## config.mk

```make
export PLATFORM = ihp-sg13g2
export DESIGN_NAME = pio_fifo
export DESIGN_NICKNAME = d
export VERILOG_FILES = /design/src/rtl/pio_pkg.sv /design/src/rtl/pio_fifo.sv
export SDC_FILE = /design/constraint.sdc
export NUM_CORES = 1
export LEC_CHECK = 0
export BUFFER_PORTS_ARGS = -buffer_cell sg13g2_buf_2
export CAP_MARGIN = 15
export CORE_ASPECT_RATIO = 1.75
export CORE_MARGIN = 30
export CORE_UTILIZATION = 45
export DETAILED_ROUTE_END_ITERATION = 12
export HOLD_SLACK_MARGIN = 0.03
export PLACE_DENSITY = 0.64
export SYNTH_ARGS = -nofsm -noshare
export SYNTH_HDL_FRONTEND = slang
export SYNTH_SLANG_ARGS = --single-unit
```

## constraint.sdc

```tcl
create_clock -name clk -period 1.6 [get_ports clk]
set_clock_uncertainty 0.15 [all_clocks]
set_input_delay 0.16 -clock clk [delete_from_list [all_inputs] [get_ports clk]]
set_output_delay 0.16 -clock clk [all_outputs]
set_load 0.03 [all_outputs]
```

## src/rtl/pio_pkg.sv

```systemverilog
// Shared constants for the PIO block: word width, FIFO depth and level width.
// With PIO_FIFO_JOIN_EN defined, the level width covers the joined 2*DEPTH capacity.
package pio_pkg;
   localparam int PIO_WIDTH      = 32;
   localparam int PIO_FIFO_DEPTH = 4;
`ifdef PIO_FIFO_JOIN_EN
   localparam int PIO_FIFO_LW    = $clog2(2 * PIO_FIFO_DEPTH) + 1;
`else
   localparam int PIO_FIFO_LW    = $clog2(PIO_FIFO_DEPTH) + 1;
`endif
endpackage

```

## src/rtl/pio_fifo.sv

```systemverilog
// First-word-fall-through FIFO between the bus and one state machine (used for TX and RX).
// Optional PIO_FIFO_JOIN_EN adds the fifo_join port, which doubles capacity and flushes on change.
module pio_fifo
   import pio_pkg::*;
#(
   parameter int WIDTH = PIO_WIDTH,
   parameter int DEPTH = PIO_FIFO_DEPTH,
   parameter int LW    = PIO_FIFO_LW
)(
   input  logic             clk,
   input  logic             reset,
`ifdef PIO_FIFO_JOIN_EN
   input  logic             fifo_join,
`endif
   input  logic             push,
   input  logic [WIDTH-1:0] din,
   input  logic             pull,
   output logic [WIDTH-1:0] dout,
   output logic             empty,
   output logic             full,
   output logic [LW-1:0]    level,
   input  logic             clear_sticky,
   output logic             overflow,
   output logic             underflow
);

`ifdef PIO_FIFO_JOIN_EN
   localparam int ARR = 2 * DEPTH;
`else
   localparam int ARR = DEPTH;
`endif
   localparam int PW = $clog2(ARR);

   // Handshake: push/pull are single-cycle strobes; a push completes on the edge where
   // push && !full, a pull on the edge where pull && !empty. dout shows the head with no latency.

   logic [WIDTH-1:0] mem [ARR];
   logic [PW-1:0]    rp, wp, last;
   logic [LW-1:0]    cnt, cap;
   logic             do_push, do_pull, flush;

   function automatic logic [PW-1:0] ptr_inc(input logic [PW-1:0] p, input logic [PW-1:0] lim);
      return (p == lim) ? '0 : p + 1'b1;
   endfunction

`ifdef PIO_FIFO_JOIN_EN
   logic join_q;
   assign cap   = join_q ? LW'(2 * DEPTH) : LW'(DEPTH);
   assign flush = (fifo_join != join_q);
`else
   assign cap   = LW'(DEPTH);
   assign flush = 1'b0;
`endif

   assign last    = PW'(cap - LW'(1));
   assign empty   = (cnt == '0);
   assign full    = (cnt == cap);
   assign level   = cnt;
   assign dout    = empty ? '0 : mem[rp];
   assign do_push = push && !full;
   assign do_pull = pull && !empty;

   always_ff @(posedge clk) begin
      if (!reset && do_push) mem[wp] <= din;
   end

   always_ff @(posedge clk) begin
      if (reset) begin
         rp        <= '0;
         wp        <= '0;
         cnt       <= '0;
         overflow  <= 1'b0;
         underflow <= 1'b0;
`ifdef PIO_FIFO_JOIN_EN
         join_q    <= fifo_join;
`endif
      end else begin
         // A rejected operation in the same cycle as clear_sticky still sets the flag.
         overflow  <= (push && full)  || (overflow  && !clear_sticky);
         underflow <= (pull && empty) || (underflow && !clear_sticky);
`ifdef PIO_FIFO_JOIN_EN
         join_q    <= fifo_join;
`endif
         if (flush) begin
            rp  <= '0;
            wp  <= '0;
            cnt <= '0;
         end else begin
            if (do_push) wp <= ptr_inc(wp, last);
            if (do_pull) rp <= ptr_inc(rp, last);
            case ({do_push, do_pull})
               2'b10:   cnt <= cnt + 1'b1;
               2'b01:   cnt <= cnt - 1'b1;
               default: cnt <= cnt;
            endcase
         end
      end
   end

endmodule
```

# After elaboration in Yosys (flattened, before gate mapping)
# Memories as Yosys holds them, arrays and structs flattened. A register that Yosys moved wholly into a read port is not among the register bits.
# Index checks and enable logic that the tools add are counted.
# op_classes
reduce_logical,15
muxes,8
add_sub_neg,4
eq_ne,5
# ops
op,count
2-to-1 mux 32 bit,1
2-to-1 mux 2 bit,4
logical AND 1 bit,7
"equality test 2 bit, second input constant",3
case mux 3 bit (2 select lines),1
"adder 2 x 1 -> 2 bit, second input constant",2
zero test 1 bit,4
"adder 3 x 1 -> 3 bit, second input constant",1
"equality test 3 bit, second input constant",1
zero test 3 bit,1
"subtractor 3 x 1 -> 3 bit, second input constant",1
"equality test 2 x 1 -> 1 bit, second input constant",1
logical OR 1 bit,2
2-to-1 mux 1 bit,2
nonzero test 2 bit,1
# totals
in_bits,37
out_inout_bits,39
elab_cells,38
memories,1
ram_bits,128
register_bits,9
# memory_table
name,words,word_bits,rd,rd_ports_with_merged_regs,write_ports,line_no,text
mem,4,32,1,1,1,pio_fifo.sv:37,logic [WIDTH-1:0] mem [ARR];

# Depth between registers and ports, before layout
# Gate-level depths: netlist of run 1.
# logic_depth
word_depth,6
ltp_mapped,7
ltp_nobuf,4

# Worst setup path before layout of run 1
# Ideal clock, no wire load.
# synth_path
path_kind,reg2out
from,"register cnt[1], in the netlist level[1]"
to,output dout[22]
required_time_ps,1290
slack_ps,266
arrival_ps,1024
path_stages_with_launch,6
path_buffers,3
path_cell_list,dfrbpq_1 buf_8 nor3_1 buf_1 buf_1 nor2b_1
# synth_via
elab_chain_cells,2
# synth_lines
item,line_no,text
start: declaration,pio_fifo.sv:39,"logic [LW-1:0] cnt, cap;"
start signal: assignment,pio_fifo.sv:92,2'b10: cnt <= cnt + 1'b1;
start signal: assignment,pio_fifo.sv:93,2'b01: cnt <= cnt - 1'b1;
start signal: assignment,pio_fifo.sv:94,default: cnt <= cnt;
zero test 3 bit,pio_fifo.sv:56,assign empty = (cnt == '0);
via empty,pio_fifo.sv:19,"output logic empty,"
2-to-1 mux 32 bit,pio_fifo.sv:59,assign dout = empty ? '0 : mem[rp];
end: declaration,pio_fifo.sv:18,"output logic [WIDTH-1:0] dout,"
# The timed path passes the listed nets, and every way through them passes these cells.

==> flow_metrics.env, run 1 <==
export IMPL_layout_commonest_cell="tiehi"
export IMPL_cts_buffers=49
export IMPL_clkTransAtPathRegs_ns=0.02
export IMPL_gp_congestion=0.506
export IMPL_area_growth_syn_to_layout_pct=34.2
export IMPL_clock_sinks=139
export IMPL_fillers=1240
export IMPL_finalCritPeriodShare_pct=95.8
export IMPL_antenna_cells=0
export IMPL_max_freq_ghz=0.652
export IMPL_routed_wl_um=21200
export IMPL_postRouteAntennaNets=0
export IMPL_grt_usage_pct=5.77
export IMPL_drv_fanout=1
export IMPL_utilization_pct=61.5
export IMPL_hold_worst_slack_ns=0.164
export IMPL_period_needed_ns=1.53
export IMPL_io_buffers=75
export IMPL_syn_inst=415
export IMPL_syn_area_mm2=0.0118
export IMPL_dr_wl_metal4_um=374
export IMPL_cts_root_buf="buf_8"
export IMPL_maxCapViolCount=0
export IMPL_h_tree_depth=5
export IMPL_ys_ff_latch=139
export IMPL_overflow=0
export IMPL_crit_type="register to output pin"
export IMPL_vias=3985
export IMPL_drt_pass1_iterations=4
export IMPL_ys_warnings_count=1
export IMPL_p_leak_uw=0.760
export IMPL_fp_dieArea_mm2=0.0501
export IMPL_fin_cells=743
export IMPL_nNetsFinal=771
export IMPL_hold_violations=0
export IMPL_endpoint_kind="output pin"
export IMPL_start_util_pct=45.8
export IMPL_min_path_type="register to register"
export IMPL_antenna_found_initial=0
export IMPL_tightest_slew_ns=0.290
export IMPL_setup_viol=0
export IMPL_grt_pass1_vias=4550
export IMPL_worstPathArrival_ns=1.22
export IMPL_power_total_uw=11900
export IMPL_final_cell_mix="tiehi (139), dfrbpq_1 (137), mux2_1 (127)"
export IMPL_cts_tree="done"
export IMPL_rows=56
export IMPL_routedWlPerCell_um=28.6
export IMPL_violations="fanout limit"
export IMPL_taps=0
export IMPL_routed_via_density=5.36
export IMPL_drc=0
export IMPL_synth_ff_type="dfrbpq_1"
export IMPL_synth_cell_types=32
export IMPL_crit_path_start_kind="register"
export IMPL_fp_dieW_um=183
export IMPL_critPathMaxFanout=7
export IMPL_drive_gt1_share_pct=22.7
export IMPL_clk_latency_ns=0.36
export IMPL_outcome="finished with violations"
export IMPL_slew_headroom_pct=88.4
export IMPL_io_pins=76
export IMPL_ir_drop_v=0.0103
export IMPL_p_per_area_mw_per_mm2=748
export IMPL_clock_path_buffers=3
export IMPL_synth_seq_area_share_pct=57.6
export IMPL_wl_metal3_um=9020
export IMPL_grt_first_pass_wirelength_um=32700
export IMPL_grt_max_degree=17
export IMPL_drtIter0Drc=145
export IMPL_placed_cells=643
export IMPL_coreArea_mm2=0.0258
export IMPL_postSynthAreaPerCell_um2=28.5
export IMPL_die_h_um=274
export IMPL_dp_hpwl_um=15800
export IMPL_final_max_slew_viol_count=0
export IMPL_wl_metal2_um=11800
export IMPL_cp_required_ns=1.29
==> cell usage after synthesis, types with 2 or more instances <==
library cell	count	area, um^2
a21oi_1	2	18.1
buf_1	9	65.3
and3_1	2	25.4
nand3_1	2	18.1
mux4_1	32	1220
mux2_2	2	39.9
inv_1	4	21.8
nor2_1	11	79.8
buf_8	12	283
nor2b_1	36	327
dfrbpq_1	139	6810
nand2_1	2	14.5
buf_2	5	45.4
mux2_1	127	2300
and2_1	3	27.2
o21ai_1	2	18.1
a22oi_1	2	21.7
nand3b_1	2	25.4
xnor2_1	2	29.0
buf_16	6	272
a221oi_1	2	29.0
==> worst max-delay path: stages, from the launching register on <==
cell      delay (ns)
dfrbpq_2        0.19
buf_16          0.09
buf_16          0.08
mux4_1          0.25
nor2b_1         0.13
buf_2           0.12
==> path summary, 6_finish.rpt <==
kind	from	to	slack [ns]	cells past startpoint
hold reg to reg	mem[1][30]$_DFFE_PP_	mem[1][30]$_DFFE_PP_	0.16	1
hold / removal	mem[1][30]$_DFFE_PP_	mem[1][30]$_DFFE_PP_	0.16	1
setup / recovery	register	dout[3]	0.07	5
setup reg to reg	level[2]$_SDFFE_PP0P_	mem[1][24]$_DFFE_PP_	0.15	6
==> cells by family after synthesis <==
family	after synthesis	share of synthesized area, %
buffers and inverters	38	6.00
multiplexers	161	30.1
flip-flops	139	57.6
AND/OR/NAND/NOR	64	5.00
other	1	0.0614
XOR/XNOR	3	0.368
AO/OA/AOI/OAI	9	0.859
==> what timing repair did <==
| action | 4_1_cts | 5_1_grt |
|---|---|---|
| setup buffers | 1 | 2 |
| pin swaps | 0 | 1 |
| resized for setup | 16 | 32 |
| endpoints found under the hold margin | 139 | 0 |
| setup endpoints to repair | 33 | 33 |
| cloned | 0 | 0 |
| hold buffers | 37 | 0 |
==> registers in the layout, indices dropped and copies added (netlist names), named ones only <==
signal / count
mem: 128
overflow: 1
rp: 2
wp: 2
underflow: 1
level: 3
==> stage by stage <==
step           setup TNS [ns]  setup WS (ns)  instance area, um^2
6_report                    0         0.0669                15900
5_1_grt              -0.00354       -0.00354                15900
3_5_place_dp                0          0.159                13400
3_3_place_gp                0          0.183                13400
4_1_cts                     0       0.000911                15600
2_1_floorplan               0          0.266                12800
==> metal layers <==
metal	global-route usage, %	vias up	part of all wire, %
Metal1	-	2166	-
Metal5	0	-	0.061
Metal2	14.7	1772	56
Metal3	8.94	45	43
Metal4	0	2	1.8
==> power by group <==
group          internal, uW  switching, uW
sequential             5890            306
combinational           966            490
clock                  2980           1240
==> final cells by class <==
class / instances / area (um^2) / share of cell area, %
sequential: 139 / 6810 / 42.9
multi-input combinational: 237 / 4320 / 27.2
timing repair buffer: 163 / 2140 / 13.5
clock buffer: 49 / 1500 / 9.48
tie: 139 / 1010 / 6.36
clock inverter: 11 / 59.9 / 0.377
inverter: 5 / 29.0 / 0.183
No activity file was read; power rests on OpenSTA's default activity.
==> run 2: changes to the inputs <==
- CAP_MARGIN: 15 -> 10
- CORE_ASPECT_RATIO: 1.75 -> not set
==> flow_metrics.env, run 2 (synthesized netlist as in run 1, its figures left out) <==
export IMPL_outcome="finished with violations"
export IMPL_violations="fanout limit"
export IMPL_routed_via_density=5.37
export IMPL_hold_path_depth=1
export IMPL_cts_buffers=49
export IMPL_slew_headroom_pct=89.1
export IMPL_drive_gt1_share_pct=22.8
export IMPL_vias=3981
export IMPL_crit_family="buffers and inverters"
export IMPL_hold_violations=0
export IMPL_drt_pass1_iterations=4
export IMPL_final_cell_mix="tiehi (139), dfrbpq_1 (138), mux2_1 (127)"
export IMPL_grt_usage_pct=5.60
export IMPL_drv_fanout=1
export IMPL_overflow=0
export IMPL_p_leak_uw=0.756
export IMPL_power_total_uw=11800
export IMPL_p_per_area_mw_per_mm2=753
export IMPL_clk_latency_ns=0.37
export IMPL_cp_required_ns=1.29
export IMPL_clkTransAtPathRegs_ns=0.03
export IMPL_rows=42
export IMPL_nNetsFinal=770
export IMPL_gp_congestion=0.505
export IMPL_io_buffers=75
export IMPL_start_util_pct=46.1
export IMPL_final_area_mm2=0.0157
export IMPL_worstPathArrival_ns=1.21
export IMPL_dp_hpwl_um=15100
export IMPL_endpoint_kind="output pin"
export IMPL_crit_type="register to output pin"
export IMPL_routed_wl_um=20300
export IMPL_regMostFlops="mem"
export IMPL_r2r_slack_ns=0.11
export IMPL_io_pins=76
export IMPL_routedWlPerCell_um=27.3
export IMPL_critPathBufInv=3
export IMPL_min_to="mem[3][14]$_DFFE_PP_"
export IMPL_maxCapViolCount=0
export IMPL_grt_max_degree=17
export IMPL_min_path_type="register to register"
export IMPL_max_freq_ghz=0.656
export IMPL_cts_tree="done"
export IMPL_rr_worst_depth=5
export IMPL_setup_viol=0
export IMPL_clock_sinks=139
export IMPL_cpPeakStageDelay_ns=0.23
export IMPL_tightest_slew_ns=0.273
export IMPL_critPathMaxFanout=8
export IMPL_antenna_cells=0
export IMPL_crit_top_cell="buf_2"
export IMPL_place_area_mm2=0.0133
export IMPL_antenna_found_initial=0
export IMPL_coreArea_mm2=0.0257
export IMPL_grt_pass1_vias=4455
export IMPL_rsz0062_at_grt="yes"
export IMPL_slowest_stage="mux4_1"
export IMPL_drtIter0Drc=128
export IMPL_reg2reg_to="mem[3][11]$_DFFE_PP_"
export IMPL_cts_root_buf="buf_8"
export IMPL_period_needed_ns=1.52
export IMPL_fp_dieW_um=222
export IMPL_finalCritPeriodShare_pct=95.2
export IMPL_taps=0
export IMPL_min_from="mem[3][14]$_DFFE_PP_"
export IMPL_final_setup_tns_ns=0
export IMPL_largest_reg_flops=128
export IMPL_worstPathCellList="buf_2 > buf_8 > mux4_1 > nor2b_1 > buf_2"
export IMPL_h_tree_depth=5
export IMPL_clock_path_buffers=3
export IMPL_layout_commonest_cell="tiehi"
export IMPL_grt_first_pass_wirelength_um=31100
export IMPL_postRouteAntennaNets=0
export IMPL_drc=0
export IMPL_worstSetupPathDepth=5
export IMPL_ir_drop_v=0.0103
export IMPL_die_h_um=222
export IMPL_fp_dieArea_mm2=0.0493
export IMPL_final_max_slew_viol_count=0
export IMPL_crit_path_start_kind="register"
export IMPL_timing_rr_start="level[2]$_SDFFE_PP0P_"
export IMPL_area_growth_syn_to_layout_pct=32.8
run 2: changes by cell type in the layout (fill, tap and decap cells not counted), moves of 3 or more:
| cell | change |
|---|---|
| buf_1 | -5 |
| buf_16 | -3 |
| buf_2 | +4 |
| buf_4 | +10 |
| buf_8 | -6 |
| nor2b_1 | +4 |
| nor2b_2 | -4 |
run 2: area by class of cell:
cell class	count	area [um^2]
Clock buffer	49	1500
Clock inverter	11	59.9
Fill cell	1240	9970
Inverter	5	29.0
Multi-Input combinational cell	237	4310
Sequential cell	139	6810
Tie cell	139	1010
Timing Repair Buffer	162	1990
run 2: per-stage QoR:
step	cells	util, %	worst slack (ns)	hold slack [ns]
floorplan	553	-	0.266	0.139
global placement	639	51.6	0.131	0.158
detailed placement	639	51.6	0.0957	0.160
CTS	739	60.6	0.00591	0.168
global route	742	61.2	-0.0131	0.174
finish	742	61.2	0.0762	0.164
run 2: repair_timing:
action	4_1_cts	5_1_grt
endpoints found under the hold margin	139	0
gates resized for setup	24	21
endpoints found under the setup margin	33	48
hold buffers	36	0
pin swaps	1	2
setup buffers	4	3
run 2: worst max-delay path by stage:
| stage | startpoint | end | slack [ns] |
|---|---|---|---|
| final | register | dout[24] | 0.08 |
| after global routing | register | dout[21] | -0.01 |
| after CTS | level[0]$_SDFFE_PP0P_ | dout[0] | 0.006 |
| after detailed placement | level[2]$_SDFFE_PP0P_ | mem[0][9]$_DFFE_PP_ | 0.1 |
| after global placement | level[2]$_SDFFE_PP0P_ | mem[3][14]$_DFFE_PP_ | 0.13 |
| after floorplan | level[1]$_SDFFE_PP0P_ | dout[22] | 0.27 |
run 2: power breakdown:
group / internal (uW) / switching, uW
clock: 2980 / 1260
combinational: 940 / 470
sequential: 5890 / 296
run 2: layer usage:
| layer | global-route usage, % | wire length, um |
|---|---|---|
| Metal2 | 13.6 | 11000 |
| Metal3 | 9.25 | 8960 |
| Metal4 | 0 | 349 |
| Metal5 | 0 | 0 |
run 2: worst register-to-register path, delay by kind of cell, from the launching register on:
family,cells,stage delay (ns)
multiplexers,1,0.22
buffers and inverters,1,0.27
AND/OR/NAND/NOR,2,0.38
AO/OA/AOI/OAI,1,0.13
flip-flops,1,0.23
